<file path="config.mk">
export PLATFORM = asap7
export DESIGN_NAME = delay_tap_sequencer_flat
export DESIGN_NICKNAME = d
export VERILOG_FILES = /design/src/rtl/delay_tap_sequencer_pkg.sv /design/src/rtl/delay_tap_sequencer_if.sv /design/src/rtl/delay_tap_sequencer_mux.sv /design/src/rtl/delay_tap_sequencer.sv /design/src/flat_wrapper.sv
export SDC_FILE = /design/constraint.sdc
export NUM_CORES = 1
export LEC_CHECK = 0
export BUFFER_PORTS_ARGS = -buffer_cell BUFx3_ASAP7_75t_R
export CORE_ASPECT_RATIO = 1.1
export CORE_MARGIN = 2
export CORE_UTILIZATION = 40
export CORNER = TC
export DETAILED_ROUTE_END_ITERATION = 8
export HOLD_SLACK_MARGIN = 8.0
export SYNTH_ARGS = -nofsm -noshare
export SYNTH_HDL_FRONTEND = slang
export SYNTH_SLANG_ARGS = --single-unit
</file>
<file path="constraint.sdc">
# times in ps, capacitances in fF
create_clock -name clock -period 428 [get_ports clock]
set_input_delay 128.4 -clock clock [delete_from_list [all_inputs] [get_ports clock]]
set_output_delay 128.4 -clock clock [all_outputs]
set_load 1 [all_outputs]
</file>
<file path="src/rtl/delay_tap_sequencer_pkg.sv">
// Shared delay-line definitions: tap count, line depths, sequencer state type.
// Latency: n/a (constants and a pure lookup function).
// Backpressure: n/a.
package delay_line_pkg;

  localparam int TAP_COUNT = 4;
  localparam int MAX_DEPTH = 90;
  localparam int FILL_W    = 7;

  typedef logic [FILL_W-1:0] fill_t;
  typedef logic [1:0]        tap_t;

  // Stage count of each free-running line, indexed by tap number.
  localparam fill_t TAP_DEPTH [TAP_COUNT] = '{7'd30, 7'd45, 7'd60, 7'd90};

  typedef enum logic [1:0] {
    IDLE = 2'd0,
    FILL = 2'd1,
    RUN  = 2'd2,
    HOLD = 2'd3
  } state_t;

  function automatic fill_t tap_depth(input tap_t k);
    return TAP_DEPTH[k];
  endfunction

endpackage

</file>
<file path="src/rtl/delay_tap_sequencer_if.sv">
// Tap-select request handshake plus tap sample bus and qualified output sample.
// Latency: n/a (signal bundle only).
// Backpressure: requests stall while req_ready is low. Optional switch_count under DELAY_SEQ_STATUS_EN.
interface delay_tap_sequencer_if #(
  parameter int WIDTH = 8
);
  import delay_line_pkg::*;

  logic [4*WIDTH-1:0] taps_in;
  logic               req_valid;
  tap_t               req_tap;
  logic               req_ready;
  tap_t               tap_sel;
  logic [WIDTH-1:0]   data_out;
  logic               data_valid;
  logic               busy;
`ifdef DELAY_SEQ_STATUS_EN
  logic [7:0]         switch_count;
`endif

`ifdef DELAY_SEQ_STATUS_EN
  modport master (
    output taps_in, req_valid, req_tap,
    input  req_ready, tap_sel, data_out, data_valid, busy, switch_count
  );
  modport slave (
    input  taps_in, req_valid, req_tap,
    output req_ready, tap_sel, data_out, data_valid, busy, switch_count
  );
`else
  modport master (
    output taps_in, req_valid, req_tap,
    input  req_ready, tap_sel, data_out, data_valid, busy
  );
  modport slave (
    input  taps_in, req_valid, req_tap,
    output req_ready, tap_sel, data_out, data_valid, busy
  );
`endif

endinterface

</file>
<file path="src/rtl/delay_tap_sequencer_mux.sv">
// Combinational select of one tap sample out of the packed tap bus.
// Latency: 0 cycles (pure combinational).
// Backpressure: none.
module delay_tap_mux
  import delay_line_pkg::*;
#(
  parameter int WIDTH = 8
) (
  input  logic [4*WIDTH-1:0] taps_in,
  input  tap_t               sel,
  output logic [WIDTH-1:0]   sample
);

  // Pick tap k from bits [WIDTH*k +: WIDTH].
  always_comb begin
    sample = taps_in[0 +: WIDTH];
    case (sel)
      2'd0: sample = taps_in[0*WIDTH +: WIDTH];
      2'd1: sample = taps_in[1*WIDTH +: WIDTH];
      2'd2: sample = taps_in[2*WIDTH +: WIDTH];
      2'd3: sample = taps_in[3*WIDTH +: WIDTH];
      default: sample = taps_in[0 +: WIDTH];
    endcase
  end

endmodule

</file>
<file path="src/rtl/delay_tap_sequencer.sv">
// Tap-select sequencer: fill tracking, hold-on-switch, registered qualified output sample.
// Latency: 1 cycle taps_in -> data_out; tap switch costs HOLD_CYCLES + 1 when the new line is filled.
// Backpressure: req_ready is low in IDLE/HOLD; it is a flop, never a comb function of req_valid.
// Optional: DELAY_SEQ_STATUS_EN adds switch_count on the interface.
module delay_tap_sequencer
  import delay_line_pkg::*;
#(
  parameter int WIDTH       = 8,
  parameter int HOLD_CYCLES = 2
) (
  input logic                  clock,
  input logic                  reset,
  input logic                  enable,
  delay_tap_sequencer_if.slave bus
);

  localparam logic [3:0] HOLD_INIT = 4'(HOLD_CYCLES - 1);
  localparam fill_t      FILL_MAX  = fill_t'(MAX_DEPTH);

  state_t           state;
  state_t           next_state;
  tap_t             tap_sel_q;
  tap_t             pending_q;
  fill_t            fill_cnt;
  logic [3:0]       hold_cnt;
  logic [WIDTH-1:0] data_out_q;
  logic             data_valid_q;
  logic             req_ready_q;
  logic             busy_q;
  logic [WIDTH-1:0] tap_sample;

  logic             accept;
  logic             switch_req;
  logic             hold_done;
  logic             hold_exit;
  logic             filled_cur;
  logic             filled_pend;
  logic             ready_d;
  logic             busy_d;
  logic             load_run;
  logic             clear_data;

  delay_tap_mux #(.WIDTH(WIDTH)) u_mux (
    .taps_in (bus.taps_in),
    .sel     (tap_sel_q),
    .sample  (tap_sample)
  );

  // Handshake and fill qualifiers; enable low blocks acceptance outright.
  always_comb begin
    accept      = bus.req_valid && req_ready_q && enable;
    switch_req  = accept && (bus.req_tap != tap_sel_q);
    hold_done   = (hold_cnt == 4'd0);
    hold_exit   = (state == HOLD) && (!enable || hold_done);
    filled_cur  = (fill_cnt >= tap_depth(tap_sel_q));
    filled_pend = (fill_cnt >= tap_depth(pending_q));
  end

  // State register.
  always_ff @(posedge clock or posedge reset) begin
    if (reset) state <= FILL;
    else       state <= next_state;
  end

  // Next state: enable low overrides everything; a switch beats the fill-complete move.
  always_comb begin
    next_state = state;
    if (!enable) begin
      next_state = IDLE;
    end else begin
      case (state)
        IDLE: next_state = FILL;
        FILL: begin
          if (switch_req)      next_state = HOLD;
          else if (filled_cur) next_state = RUN;
        end
        RUN: begin
          if (switch_req) next_state = HOLD;
        end
        HOLD: begin
          if (hold_done) next_state = filled_pend ? RUN : FILL;
        end
        default: next_state = IDLE;
      endcase
    end
  end

  // Output decode from the next state so the flops below line up with the state register.
  always_comb begin
    ready_d    = (next_state == FILL) || (next_state == RUN);
    busy_d     = (next_state == HOLD);
    clear_data = (next_state == IDLE) || (next_state == FILL);
    // Coming out of HOLD the sample stays frozen one more cycle; the new tap is captured next edge.
    load_run   = (next_state == RUN) && ((state == RUN) || (state == FILL));
  end

  // Tap selection, pending latch and hold countdown; an aborted hold still applies the pending tap.
  always_ff @(posedge clock or posedge reset) begin
    if (reset) begin
      tap_sel_q <= 2'd0;
      pending_q <= 2'd0;
      hold_cnt  <= 4'd0;
    end else begin
      if (switch_req) begin
        pending_q <= bus.req_tap;
        hold_cnt  <= HOLD_INIT;
      end else if ((state == HOLD) && !hold_done) begin
        hold_cnt <= hold_cnt - 4'd1;
      end
      if (hold_exit) tap_sel_q <= pending_q;
    end
  end

  // Fill tracker: the lines free-run, so this counts regardless of enable.
  always_ff @(posedge clock or posedge reset) begin
    if (reset)                     fill_cnt <= '0;
    else if (fill_cnt != FILL_MAX) fill_cnt <= fill_cnt + 7'd1;
  end

  // Registered outputs: sample, its qualifier, and the handshake/busy flags.
  always_ff @(posedge clock or posedge reset) begin
    if (reset) begin
      data_out_q   <= '0;
      data_valid_q <= 1'b0;
      req_ready_q  <= 1'b0;
      busy_q       <= 1'b0;
    end else begin
      req_ready_q <= ready_d;
      busy_q      <= busy_d;
      if (clear_data) begin
        data_out_q   <= '0;
        data_valid_q <= 1'b0;
      end else if (load_run) begin
        data_out_q   <= tap_sample;
        data_valid_q <= 1'b1;
      end else begin
        data_valid_q <= 1'b0;
      end
    end
  end

`ifdef DELAY_SEQ_STATUS_EN
  logic [7:0] switch_count_q;

  // Completed-switch counter, saturating; aborted holds count as completed.
  always_ff @(posedge clock or posedge reset) begin
    if (reset)                                  switch_count_q <= 8'd0;
    else if (hold_exit && switch_count_q != 8'hFF) switch_count_q <= switch_count_q + 8'd1;
  end

  assign bus.switch_count = switch_count_q;
`endif

  assign bus.req_ready  = req_ready_q;
  assign bus.busy       = busy_q;
  assign bus.tap_sel    = tap_sel_q;
  assign bus.data_out   = data_out_q;
  assign bus.data_valid = data_valid_q;

endmodule

</file>
<file path="src/flat_wrapper.sv">
// flat-port wrapper written by rule: the top's interface ports become plain ports
module delay_tap_sequencer_flat import delay_line_pkg::*;
#(
  parameter int WIDTH       = 8,
  parameter int HOLD_CYCLES = 2
)
  (clock, reset, enable, bus_taps_in, bus_req_valid, bus_req_tap, bus_req_ready, bus_tap_sel, bus_data_out, bus_data_valid, bus_busy);
  delay_tap_sequencer_if #(.WIDTH(WIDTH)) bus_i ();
  input logic clock;
  input logic reset;
  input logic enable;
  input wire logic [$bits(bus_i.taps_in)-1:0] bus_taps_in;
  input wire logic [$bits(bus_i.req_valid)-1:0] bus_req_valid;
  input wire logic [$bits(bus_i.req_tap)-1:0] bus_req_tap;
  output wire logic [$bits(bus_i.req_ready)-1:0] bus_req_ready;
  output wire logic [$bits(bus_i.tap_sel)-1:0] bus_tap_sel;
  output wire logic [$bits(bus_i.data_out)-1:0] bus_data_out;
  output wire logic [$bits(bus_i.data_valid)-1:0] bus_data_valid;
  output wire logic [$bits(bus_i.busy)-1:0] bus_busy;
  assign bus_i.taps_in = bus_taps_in;
  assign bus_i.req_valid = bus_req_valid;
  assign bus_i.req_tap = bus_req_tap;
  assign bus_req_ready = bus_i.req_ready;
  assign bus_tap_sel = bus_i.tap_sel;
  assign bus_data_out = bus_i.data_out;
  assign bus_data_valid = bus_i.data_valid;
  assign bus_busy = bus_i.busy;
  delay_tap_sequencer #(.WIDTH(WIDTH), .HOLD_CYCLES(HOLD_CYCLES)) u_core (.clock(clock), .reset(reset), .enable(enable), .bus(bus_i));
endmodule
</file>
After elaboration in Yosys (flattened, before gate mapping)
Cells that the tools add are included. W data, S select, Z words.

Bits in registers: 28. Bits in latches: 0. Bits in writable memories: 0. ROM bits: 0. Input bits: 38. Output and inout port bits: 13. Word-level logic and storage cells: 66. Memories kept: 0.

$add $sub $neg: 2. Multipliers: 0. Divide/modulo/power cells: 0. Order comparisons: 4. Eq/ne operators: 11. Shift operators: 0. Muxes and demuxes: 20. Bitwise gates (word level): 2. Reduce and logical (&&, ||, !) cells: 18.

Operator list (number): $pmux W8 S4 (1); $bmux W7 S2 (2); $mux W7 (4); $mux W8 (2); $ge A7 B7 Y1 (2); $eq A2 B2 Y1 const B (6); $mux W2 (6); $mux W4 (2); $pmux W2 S4 (1); $add A7 B1 Y7 const B (1); $ne A7 B7 Y1 const B (1); $eq A2 B1 Y1 const B (3); $ge A3 B3 Y1 const B (2); $logic_and A1 B1 Y1 (6); $logic_not A2 Y1 (3); $not A2 Y3 (2); $logic_not A4 Y1 (1); $logic_or A1 B1 Y1 (4); $reduce_bool A2 Y1 (2); $sub A4 B1 Y4 const B (1); $logic_not A1 Y1 (2); $mux W1 (2); $ne A2 B2 Y1 (1).

Logic depth before layout (Yosys ltp)
Gate-level depths: netlist (run 1).

Depth in word-level cells: 13. Mapped depth: 9. Mapped depth without buffers: 7.

By module
A second synthesis (run 1) with hierarchy kept.

Cell total of the unflattened synthesis: 258. Area total of the unflattened synthesis: 32.470 um^2.

Modules (own cells, without submodules): delay_tap_sequencer (times used 1, cells each 198, area an instance 26.929 um^2, seq. area each 10.614 um^2); delay_tap_mux (times used 1, cells each 60, area an instance 5.540 um^2, seq. area each 0.000 um^2).

Worst setup path before layout (run 1)
Ideal clock, no wire load.

Kind: input to register. Start: in bus_req_tap[0]. End: reg u_core.data_out_q[0], in the netlist u_core.bus.data_out[0]. Library setup time: 20.4 ps. Arrival: 326.1 ps. Required time: 407.6 ps. Path slack: 81.6 ps. Cell stages on the path: 7. Path buffers: 0. Cells stage by stage: XOR2x2 -> NAND2x1 -> NAND2x1 -> AND2x2 -> OAI21x1 -> NAND2x1 -> OA211x2.

Cells in the longest elaborated chain, start to end: 8. Elaborated cells between the ends (all ways): 13. Classes of those cells: eq/ne: 3; mux: 5; reduce/logical: 5.

RTL lines: start: declaration (RTL line flat_wrapper.sv:14) `input wire logic [$bits(bus_i.req_tap)-1:0] bus_req_tap;`; $ne A2 B2 Y1 (*) (RTL line delay_tap_sequencer.sv:52) `switch_req = accept && (bus.req_tap != tap_sel_q);`; $logic_and A1 B1 Y1 (*) (RTL line delay_tap_sequencer.sv:52); $mux W2, on equally long branches (RTL line delay_tap_sequencer.sv:78, delay_tap_sequencer.sv:74); $pmux W2 S4 (*) (RTL line delay_tap_sequencer.sv:71) `case (state)`; $mux W2 (*) (RTL line delay_tap_sequencer.sv:68) `if (!enable) begin`; $eq A2 B1 Y1 (tied with other cells) (RTL line delay_tap_sequencer.sv:92) `clear_data = (next_state == IDLE) || (next_state == FILL);`; $logic_or A1 B1 Y1 or $logic_and A1 B1 Y1 (tied branches) (RTL line delay_tap_sequencer.sv:92, delay_tap_sequencer.sv:94); $mux W8 or $reduce_bool A2 Y1 (tied branches); end signal: assignment (RTL line delay_tap_sequencer.sv:134) `data_out_q <= tap_sample;`; end: declaration (RTL line delay_tap_sequencer.sv:26) `logic [WIDTH-1:0] data_out_q;`.

Every way passes the cells marked *; elsewhere a longest branch is shown, timed or not. A chain may end at the register's enable or synchronous reset.

Worst setup path after layout (run 1)
Start: reg u_core.tap_sel_q[0], in the netlist u_core.bus.tap_sel[0]. End: out bus_tap_sel[0].

RTL lines: start: declaration (RTL line delay_tap_sequencer.sv:22) `tap_t tap_sel_q;`; start signal: assignment (RTL line delay_tap_sequencer.sv:110) `if (hold_exit) tap_sel_q <= pending_q;`; end: declaration (RTL line flat_wrapper.sv:16) `output wire logic [$bits(bus_i.tap_sel)-1:0] bus_tap_sel;`.

No word-level cell between the ends.

==> results by group, run 1 <==
Cells and area
  – Area growth from synthesis to layout: 25.9%
  – Share of layout cells above drive strength 1: 0.491
  – Nets@finish: approximately 330
  – Count of inserted antenna diode cells: 0

GRT
  – Vias in the first global route: between 1500 and 2000
  – Remaining global-route overflow: 0
  – Routing usage on M3: 0.0881
  – First-pass GRT wire length: about 920 um
  – M4 track demand over resource: 0.0154
  – Pin count of the biggest net entering global routing: 17
  – Gr busiest metal: M2
  – Routing usage on M2: 0.0971
  – GRT Resource Usage Total: 0.0463

Pwr
  – Switching share of power: 0.383
  – Net switching power: around 0.14 mW
  – Power Dens Cells: around 11000 nW/um^2
  – Flop pwr share: 0.281
  – Comb pwr share: 0.630
  – Lkg Pwr: 27.6 nW
  – Peak ir drop on the vdd network: about 2000 uV
  – Internal Power: 0.224 mW
  – Total power: approximately 0.36 mW
  – Clock group share of total power: 0.089

STA
  – Slew at the pin closest to its max-slew limit: ~130 ps
  – Share of the clock period used by the worst path: 0.935
  – Count of final setup violators: 0
  – Worst clock skew: between 7 and 8 ps
  – Number of pins exceeding their max-slew limit in the final report: 0
  – Peak Freq: about 2500 MHz
  – Max_slew headroom: 0.598
  – Worst hold margin: 66.0 ps
  – RSZ-0062 raised after global routing: no
  – Endpoints failing hold: 0
  – Final TNS setup: 0 ps
  – Time the final worst path needs with I/O delays and setup: between 400 and 500 ps

Yosys
  – Post-synthesis sequential area ratio: 0.387
  – Ranking of synthesized cells by instance count: 29 x AO21x1, 28 x AND2x2, 28 x DFFASRHQNx1, 28 x INVx1, 21 x OA21x2
  – Dominant cells by area after synthesis: DFFASRHQNx1 39%, AO21x1 9.2%, AND2x2 8.9%
  – Cells after Synth: 212
  – Unique cell type count in the Yosys netlist: 29
  – Largest area contributor in the netlist: DFFASRHQNx1
  – Synth Area per Inst: ~0.13 um^2
  – Synth warn: 1
  – Yosys reg bits: 28
  – Fraction of synthesis flops using an asynchronous set or reset pin: 1.00
  – Most numerous cell in the Yosys netlist: AO21x1
  – Fraction of post-synthesis cell area in the top cell type by area: 0.387
  – Most used flip-flop cell after synthesis: DFFASRHQNx1
  – Mapped Area: between 20 and 30 um^2

Placed design
  – Number of I/O port buffers: 50
  – Final HPWL DP: 481 um
  – RePlAce Congestion: 0.550

Die
  – Die Span X: approximately 12 um
  – Starting utilization of the core area: 0.419
  – Total Die Area: between 150 and 200 um^2
  – Core Footprint: between 60 and 70 um^2
  – Die Span Y: 12.7 um
  – I/O pin total: 51
  – Number of cell rows: 31

CTS
  – Post-CTS Hold Buffers: 0
  – Max H-tree Level: 1
  – Root buffer cell: BUFx2
  – Skew-Pair Late Insertion Delay: 54 ps
  – Quantity of gates resized following cts: 0
  – Cts bufs inserted: 3
  – Number of sinks on the clock net: 28
  – Setup Buffers After CTS: 0
  – CTS tree: built
  – Buffer levels on the longest clock path: 2
  – Clock input transition at the sequential cells of the worst setup and hold paths: ~50 ps

Status
  – Run status: complete, no violations

Detailed routing
  – Number of DRC violations after detailed-routing iteration 0: 76
  – Number of remaining DRC errors: 0
  – Routed vias/inst: 6.00
  – Wire length on M3: between 200 and 300 um
  – Antenna violation net count after detailed routing: 0
  – WL/cell: 1.67 um
  – Final Routed Wirelength: 583 um
  – Wire length on M2: 217 um
  – Via count of the routed design: 2094
  – Length of the first detailed-routing pass in iterations: 2
  – Wire length on M4: ~46 um

Worst setup path
  – Reg2reg end: u_core.bus.data_out[0]
  – Startpoint kind of the worst setup timing path: flip-flop
  – Most used cell, CP: BUFx3
  – CP max stage delay: 104 ps
  – Worst path arrival time: about 270 ps
  – Critical path capture point type: output port
  – Peak fanout along the critical path: 16
  – Start point of the critical path: u_core.bus.tap_sel[0]
  – Start of the worst register-to-register path: u_core.bus.tap_sel[0]
  – Ordered list of cells on the worst path: INVx1 -> BUFx3 -> BUFx3
  – R2r setup slk: roughly 60 ps
  – Start-to-end type of the worst setup path: reg -> out
  – R2r worst-path depth: 7
  – Worst path required time: roughly 300 ps
  – Cell type of the slowest stage on the worst timing path: DFFASRHQNx1

Min path
  – Hold path startpoint: u_core.hold_cnt[3]
  – Classification of the worst-slack hold path: reg -> reg
  – Hold endpoint: u_core.hold_cnt[3]
  – Worst hold stages: 2

Job
  – Max Cap Violations: 0
-- sequential cells by signal, summed over array words and instances, names as in the netlist --
signal                 count
u_core.bus.busy            1
u_core.bus.data_out        8
u_core.bus.data_valid      1
u_core.bus.req_ready       1
u_core.bus.tap_sel         2
u_core.fill_cnt            7
u_core.hold_cnt            4
u_core.pending_q           2
u_core.state               2
-- routing by layer --
layer,part of all wire,vias up
M6,0,0
M4,0.079,50
M3,0.45,92
M7,0,-
M5,0.093,0
M1,-,829
M2,0.37,1123
-- critical path, delay by kind of cell, from the launching register on --
family | cells | cell delay (ps)
buf+inv | 3 | 111
flops | 1 | 104
-- power by group through the flow --
| stage | clock network, mW | logic, mW | registers [mW] |
|---|---|---|---|
| 3_3_place_gp | 0 | 0.231 | 0.105 |
| 2_1_floorplan | 0 | 0.197 | 0.100 |
| 5_1_grt | 0.0347 | 0.242 | 0.104 |
| 3_5_place_dp | 0 | 0.231 | 0.105 |
| 6_report | 0.0322 | 0.229 | 0.102 |
| 4_1_cts | 0.0333 | 0.231 | 0.103 |
-- kinds of logic (layout without fill, tap and decap cells) --
logic type / Yosys count / after routing / share of synthesized area
other cells: 1 / 28 / 0.00159
compound gates: 71 / 71 / 0.267
flops: 28 / 28 / 0.387
simple gates: 65 / 65 / 0.217
xor+xnor: 8 / 8 / 0.0468
buf+inv: 39 / 87 / 0.0802
-- placed cells by master, fill, tap and decap left out --
| cell | n |
|---|---|
| BUFx3 | 55 |
| AO21x1 | 29 |
| INVx1 | 28 |
| AND2x2 | 28 |
| DFFASRHQNx1 | 28 |
| TIEHIx1 | 28 |
| OA21x2 | 21 |
| OA211x2 | 12 |
| OR2x2 | 9 |
| AND3x1 | 7 |
| NAND2x1 | 5 |
| OR3x1 | 5 |
| XOR2x2 | 4 |
| NOR2x1 | 4 |
| XNOR2x2 | 4 |
| BUFx2 | 3 |
| AND4x1 | 2 |
| OAI21x1 | 2 |
| OR5x1 | 2 |
| AOI21x1 | 2 |
| OAI22x1 | 1 |
| AO22x1 | 1 |
| OR2x6 | 1 |
| AO221x1 | 1 |
| OA22x2 | 1 |
| NAND3x1 | 1 |
| OA31x2 | 1 |
| OR2x4 | 1 |
| INVx3 | 1 |
-- layout make-up --
type / count / area [um^2]
Clock inverter: 1 / 0.0729
Multi-Input combinational cell: 144 / 14.6
Timing Repair Buffer: 55 / 4.81
Tie cell: 28 / 1.22
Tap cell: 62 / 1.81
Fill cell: 383 / 31.0
Inverter: 28 / 1.22
Sequential cell: 28 / 10.6
Clock buffer: 3 / 0.219
-- how the worst max path moves through the flow --
stage	endpoint	slack, ps	cells after the start
2_1_floorplan	u_core.bus.data_out[0]	82	7
3_3_place_gp	u_core.bus.data_out[2]	44	8
3_5_place_dp	u_core.bus.data_out[0]	41	8
4_1_cts	bus_tap_sel[0]	24	3
5_1_grt	bus_tap_sel[0]	13	3
6_report	bus_tap_sel[0]	28	3
-- stage by stage --
stage / cells / utilization / instance area (um^2) / setup WS, ps
CTS: 349 / 0.527 / 34.6 / 23.8
floorplan: 239 / - / 28.6 / 81.6
global route: 349 / 0.527 / 34.6 / 13.3
detailed placement: 345 / 0.523 / 34.3 / 41.0
finish: 349 / 0.527 / 34.6 / 27.9
global placement: 345 / 0.523 / 34.3 / 43.9
(Power assumes the default switching activity.)
==> run 2: changes to the inputs <==
--- a/config.mk
+++ b/config.mk
@@ -14,4 +14,6 @@
 export HOLD_SLACK_MARGIN = 8.0
 export SYNTH_ARGS = -nofsm -noshare
 export SYNTH_HDL_FRONTEND = slang
+export SYNTH_HIERARCHICAL = 1
+export SYNTH_MINIMUM_KEEP_SIZE = 0
 export SYNTH_SLANG_ARGS = --single-unit
==> run 2 against run 1 <==
Register-to-register slack better by 5 ps. Global-route usage rose by 0.31 points. First-iteration DRC count shrank 11%. Via count is 13% higher. Synthesized area grew 18%. Hold slack better by 10 ps.
==> results by group, run 2 <==
CTS
  – CTS tree: built
  – Cts bufs inserted: 3
  – Post-CTS Hold Buffers: 0
  – Clock input transition at the sequential cells of the worst setup and hold paths: about 50 ps
  – Setup Buffers After CTS: 0
  – Quantity of gates resized following cts: 0
  – Number of sinks on the clock net: 28
  – Root buffer cell: BUFx2
  – Skew-Pair Late Insertion Delay: approximately 53 ps
  – Max H-tree Level: 1
  – Buffer levels on the longest clock path: 2

Pwr
  – Flop pwr share: 0.332
  – Clock group share of total power: 0.175
  – Net switching power: around 0.077 mW
  – Internal Power: roughly 0.11 mW
  – Switching share of power: 0.411
  – Peak ir drop on the vdd network: around 1300 uV
  – Lkg Pwr: 30.5 nW
  – Comb pwr share: 0.493
  – Power Dens Cells: between 4000 and 5000 nW/um^2

Die
  – Number of cell rows: 34
  – Core Footprint: around 80 um^2
  – Starting utilization of the core area: 0.415
  – Die Span Y: roughly 13 um
  – Die Span X: 12.6 um
  – I/O pin total: 51
  – Total Die Area: roughly 170 um^2

Yosys
  – Unique cell type count in the Yosys netlist: 30
  – Dominant cells by area after synthesis: DFFASRHQNx1 33%, NAND2x1 7.3%, OA21x2 6.6%
  – Most numerous cell in the Yosys netlist: INVx1
  – Synth warn: 34
  – Yosys reg bits: 28
  – Fraction of synthesis flops using an asynchronous set or reset pin: 1.00
  – Synth Area per Inst: roughly 0.13 um^2
  – Ranking of synthesized cells by instance count: 39 x INVx1, 28 x DFFASRHQNx1, 27 x NAND2x1, 24 x OR3x1, 21 x OA21x2
  – Mapped Area: between 30 and 40 um^2
  – Fraction of post-synthesis cell area in the top cell type by area: 0.327
  – Post-synthesis sequential area ratio: 0.327
  – Most used flip-flop cell after synthesis: DFFASRHQNx1
  – Cells after Synth: around 260
  – Largest area contributor in the netlist: DFFASRHQNx1

STA
  – RSZ-0062 raised after global routing: no
  – Peak Freq: 2720 MHz
  – Max_slew headroom: 0.655
  – Time the final worst path needs with I/O delays and setup: between 300 and 400 ps
  – Count of final setup violators: 0
  – Slew at the pin closest to its max-slew limit: roughly 110 ps
  – Worst clock skew: ~5.7 ps
  – Final TNS setup: 0 ps
  – Number of pins exceeding their max-slew limit in the final report: 0
  – Share of the clock period used by the worst path: 0.859
  – Endpoints failing hold: 0

GRT
  – Pin count of the biggest net entering global routing: 35
  – GRT Resource Usage Total: 0.0494
  – Vias in the first global route: ~2300
  – Remaining global-route overflow: 0
  – First-pass GRT wire length: between 1000 and 1500 um

Worst setup path
  – Worst path arrival time: around 240 ps
  – Startpoint kind of the worst setup timing path: flip-flop
  – Worst path required time: ~300 ps
  – Start point of the critical path: u_core/bus.tap_sel[1]
  – Critical path capture point type: output port
  – Start-to-end type of the worst setup path: reg -> out
  – Start of the worst register-to-register path: u_core/fill_cnt[4]
  – Peak fanout along the critical path: 34

Detailed routing
  – Via count of the routed design: roughly 2400
  – Final Routed Wirelength: roughly 680 um
  – WL/cell: roughly 1.7 um
  – Length of the first detailed-routing pass in iterations: 4
  – Routed vias/inst: between 5 and 6
  – Antenna violation net count after detailed routing: 0
  – Number of remaining DRC errors: 0
  – Number of DRC violations after detailed-routing iteration 0: a little under 70

Min path
  – Hold path startpoint: u_core/hold_cnt[3]
  – Classification of the worst-slack hold path: reg -> reg

Status
  – Run status: complete, no violations

Job
  – Max Cap Violations: 0

Cells and area
  – Commonest cells after routing, fill and taps aside: 53 x BUFx3, 39 x INVx1, 28 x DFFASRHQNx1, 28 x TIEHIx1, 27 x NAND2x1
  – Share of layout cells above drive strength 1: 0.422
  – Nets@finish: between 300 and 400
  – Area growth from synthesis to layout: 20.6%
  – Area of the multi-input gates: between 15 and 20 um^2
  – Post-layout util: 0.500
  – Sequential standard cell area: between 10 and 15 um^2
  – Commonest non-fill, non-tap cell in the layout: BUFx3
  – Number of fill cells: around 450
  – Count of inserted antenna diode cells: 0
  – Flip-flop count of the largest register after layout: 8

Placed design
  – Final HPWL DP: around 550 um
  – RePlAce Congestion: roughly 0.54
  – Number of I/O port buffers: 50
-- run 2: worst max-delay path: stages (launching register included) --
cell	delay, ps
DFFASRHQNx1	73
INVx1	19
BUFx3	53
BUFx3	34
-- run 2: cell families (layout without fill, tap and decap cells) --
family / after synthesis / in the layout / synth area share
flops: 28 / 28 / 0.327
simple gates: 103 / 103 / 0.303
other cells: 1 / 28 / 0.00135
compound gates: 65 / 65 / 0.229
buf+inv: 52 / 96 / 0.0956
xor+xnor: 9 / 9 / 0.0445
-- run 2: path summary, 6_finish.rpt --
| check | end | cells past startpoint | slack (ps) |
|---|---|---|---|
| worst max-delay path | bus_tap_sel[1] | 3 | 60 |
| worst min-delay path | u_core/hold_cnt[3] | 2 | 76 |
| worst max register to register | u_core/bus.data_out[6] | 6 | 64 |
| worst min register to register | u_core/hold_cnt[3] | 2 | 76 |
| max in group asynchronous | u_core/bus.tap_sel[0] | 3 | 254 |
| min in group asynchronous | u_core/hold_cnt[0] | 2 | 89 |
-- run 2: final cells by class --
cell class | count | share of cell area
multi-input cells | 177 | 0.478
clock buffers | 3 | 0.00558
flip-flops and latches | 28 | 0.271
clock inverters | 1 | 0.00186
repair buffers | 53 | 0.118
tie cells | 28 | 0.0313
inverters | 39 | 0.0436
well taps | 68 | 0.0506
-- run 2: power by group through the flow --
stage | Clock (mW) | Sequential, mW | Combinational, mW
floorplan | 0 | 0.0624 | 0.0792
global placement | 0 | 0.0643 | 0.0920
detailed placement | 0 | 0.0642 | 0.0924
CTS | 0.0331 | 0.0622 | 0.0926
global route | 0.0358 | 0.0627 | 0.0973
finish | 0.0326 | 0.0621 | 0.0921
-- run 2: stage by stage --
stage	hold slack, ps	instance area (um^2)	cells	power [mW]	worst slack, ps
final	76.2	39.2	397	0.187	60.4
after floorplan	75.9	33.7	285	0.142	71.3
after global placement	79.2	38.9	393	0.156	50.2
after CTS	77.1	39.2	397	0.188	57.8
after global routing	79.8	39.2	397	0.196	42.9
after detailed placement	79.6	38.9	393	0.157	48.9
-- run 2: routing by layer --
layer | wire length [um] | global-route usage | vias up
M7 | 0 | 0 | -
M6 | 0 | 0 | 0
M5 | 37 | 0.0202 | 0
M4 | 66 | 0.0242 | 28
M3 | 331 | 0.0987 | 109
M2 | 249 | 0.0984 | 1255
M1 | - | - | 984
==> run 3: changes to the inputs <==
--- a/config.mk
+++ b/config.mk
@@ -6,12 +6,12 @@
 export NUM_CORES = 1
 export LEC_CHECK = 0
 export BUFFER_PORTS_ARGS = -buffer_cell BUFx3_ASAP7_75t_R
-export CORE_ASPECT_RATIO = 1.1
 export CORE_MARGIN = 2
 export CORE_UTILIZATION = 40
 export CORNER = TC
 export DETAILED_ROUTE_END_ITERATION = 8
 export HOLD_SLACK_MARGIN = 8.0
+export PLACE_DENSITY = 0.61
 export SYNTH_ARGS = -nofsm -noshare
 export SYNTH_HDL_FRONTEND = slang
 export SYNTH_HIERARCHICAL = 1
==> run 3 against run 2 <==
Die area is essentially flat. Clock-buffer cell count is the same. Core utilization rose by 0.72 points. Clock power about the same. Clock skew up 0.33 ps. Power is 0.21% higher. Via count up 3.5%. Critical endpoint unchanged. First-iteration DRC count is 12% higher.
==> results by group, run 3 (synthesized netlist as in run 2, its figures left out) <==
Status
  – Run status: complete, no violations

Worst setup path
  – Peak fanout along the critical path: 34
  – Startpoint kind of the worst setup timing path: flip-flop
  – Most used cell, CP: BUFx3
  – Worst path required time: between 200 and 300 ps
  – Critical path capture point type: output port
  – Ordered list of cells on the worst path: INVx1 -> BUFx3 -> BUFx3
  – Start-to-end type of the worst setup path: reg -> out
  – Worst path arrival time: around 250 ps
  – Cell type of the slowest stage on the worst timing path: DFFASRHQNx1
  – CP max stage delay: between 70 and 80 ps

Min path
  – Classification of the worst-slack hold path: reg -> reg

Detailed routing
  – Antenna violation net count after detailed routing: 0
  – Via count of the routed design: around 2500
  – Number of DRC violations after detailed-routing iteration 0: 76
  – Routed vias/inst: ~6.3
  – Final Routed Wirelength: just under 700 um
  – Number of remaining DRC errors: 0
  – WL/cell: about 1.8 um
  – Length of the first detailed-routing pass in iterations: 2

STA
  – Worst Setup Slack, final: 54.3 ps
  – Count of final setup violators: 0
  – Number of pins exceeding their max-slew limit in the final report: 0
  – Worst hold margin: roughly 75 ps
  – Final TNS setup: 0 ps
  – Peak Freq: between 2000 and 3000 MHz
  – Time the final worst path needs with I/O delays and setup: between 300 and 400 ps
  – Worst clock skew: 6.04 ps
  – Share of the clock period used by the worst path: 0.873
  – RSZ-0062 raised after global routing: no
  – Endpoints failing hold: 0
  – Slew at the pin closest to its max-slew limit: between 100 and 150 ps
  – Max_slew headroom: 0.660

Placed design
  – RePlAce Congestion: roughly 0.56
  – Placed Instances: ~390
  – Number of I/O port buffers: 50
  – Worst slack at placement: between 40 and 50 ps
  – Final HPWL DP: around 560 um
  – Cell Area, Placed: between 30 and 40 um^2

GRT
  – Vias in the first global route: ~2400
  – Routing usage on M3: 0.0987
  – Pin count of the biggest net entering global routing: 35
  – First-pass GRT wire length: 1110 um
  – Routing usage on M2: 0.102
  – M4 track demand over resource: 0.0207
  – GRT Resource Usage Total: 0.0504
  – Gr busiest metal: M2
  – Remaining global-route overflow: 0

CTS
  – Clock input transition at the sequential cells of the worst setup and hold paths: 51 ps
  – Number of sinks on the clock net: 28
  – Post-CTS Hold Buffers: 0
  – Buffer levels on the longest clock path: 2
  – Setup Buffers After CTS: 0
  – Cts bufs inserted: 3
  – CTS tree: built
  – Max H-tree Level: 1
  – Skew-Pair Late Insertion Delay: around 53 ps
  – Root buffer cell: BUFx2
  – Quantity of gates resized following cts: 0

Cells and area
  – Flip-flop count of the largest register after layout: 8
  – Commonest cells after routing, fill and taps aside: 53 x BUFx3, 39 x INVx1, 28 x DFFASRHQNx1, 28 x TIEHIx1, 27 x NAND2x1
  – Number of fill cells: ~490
  – Commonest non-fill, non-tap cell in the layout: BUFx3
  – Count of inserted antenna diode cells: 0
  – Post-route cell area: 39.0 um^2
  – Nets@finish: 368
  – Non-filler cells in the finished layout: 393
  – Share of layout cells above drive strength 1: 0.422
  – Post-layout util: 0.507
  – Area growth from synthesis to layout: 20.3%

Pwr
  – Peak ir drop on the vdd network: approximately 1400 uV
  – Lkg Pwr: just over 30 nW
  – Total power: 0.187 mW
  – Power Dens Cells: roughly 4800 nW/um^2

Die
  – Starting utilization of the core area: 0.422
  – Core Footprint: about 77 um^2
  – Number of cell rows: 32
  – Total Die Area: ~170 um^2
  – Die Span Y: 13.0 um
  – Die Span X: ~13 um
  – I/O pin total: 51

Job
  – Max Cap Violations: 0
## run 3: cell counts in the layout (fill, tap and decap cells not counted)
Identical to the previous run, type by type.
## run 3: worst max-delay path: cells and delay by family, from the launching register on
family | cells | cell delay, ps
flip-flops | 1 | 73
buffers and inverters | 3 | 103
## run 3: final cells by class
type	instances	area, um^2	area share
repair buffers	53	4.64	0.119
multi-input cells	177	18.7	0.479
clock buffers	3	0.219	0.00560
tie cells	28	1.22	0.0314
clock inverters	1	0.0729	0.00187
flip-flops and latches	28	10.6	0.272
inverters	39	1.71	0.0437
well taps	64	1.87	0.0478
## run 3: metal layers
layer	part of all wire	vias to the layer above	routed length (um)
M1	-	984	-
M2	0.36	1304	253
M3	0.45	124	314
M4	0.096	47	67
M5	0.086	0	60
M6	0	0	0
M7	0	-	0
## run 3: final timing paths
check / slack, ps / endpoint / from / depth (start not counted)
min in group asynchronous: 87 / u_core/bus.req_ready / reset / 2
max in group asynchronous: 255 / u_core/fill_cnt[4] / reset / 3
worst max-delay path: 54 / bus_tap_sel[1] / u_core/bus.tap_sel[1] / 3
worst min register to register: 75 / u_core/hold_cnt[3] / u_core/hold_cnt[3] / 2
worst max register to register: 62 / u_core/bus.data_out[5] / u_core/fill_cnt[2] / 6
worst min-delay path: 75 / u_core/hold_cnt[3] / u_core/hold_cnt[3] / 2
## run 3: power by group
part | leakage (nW) | internal (mW) | switching, mW | total [mW]
sequential | 4.52 | 0.0566 | 0.00562 | 0.0622
clock | 0.281 | 0.00836 | 0.0242 | 0.0325
combinational | 25.6 | 0.0451 | 0.0473 | 0.0924
total | 30.5 | 0.110 | 0.0771 | 0.187
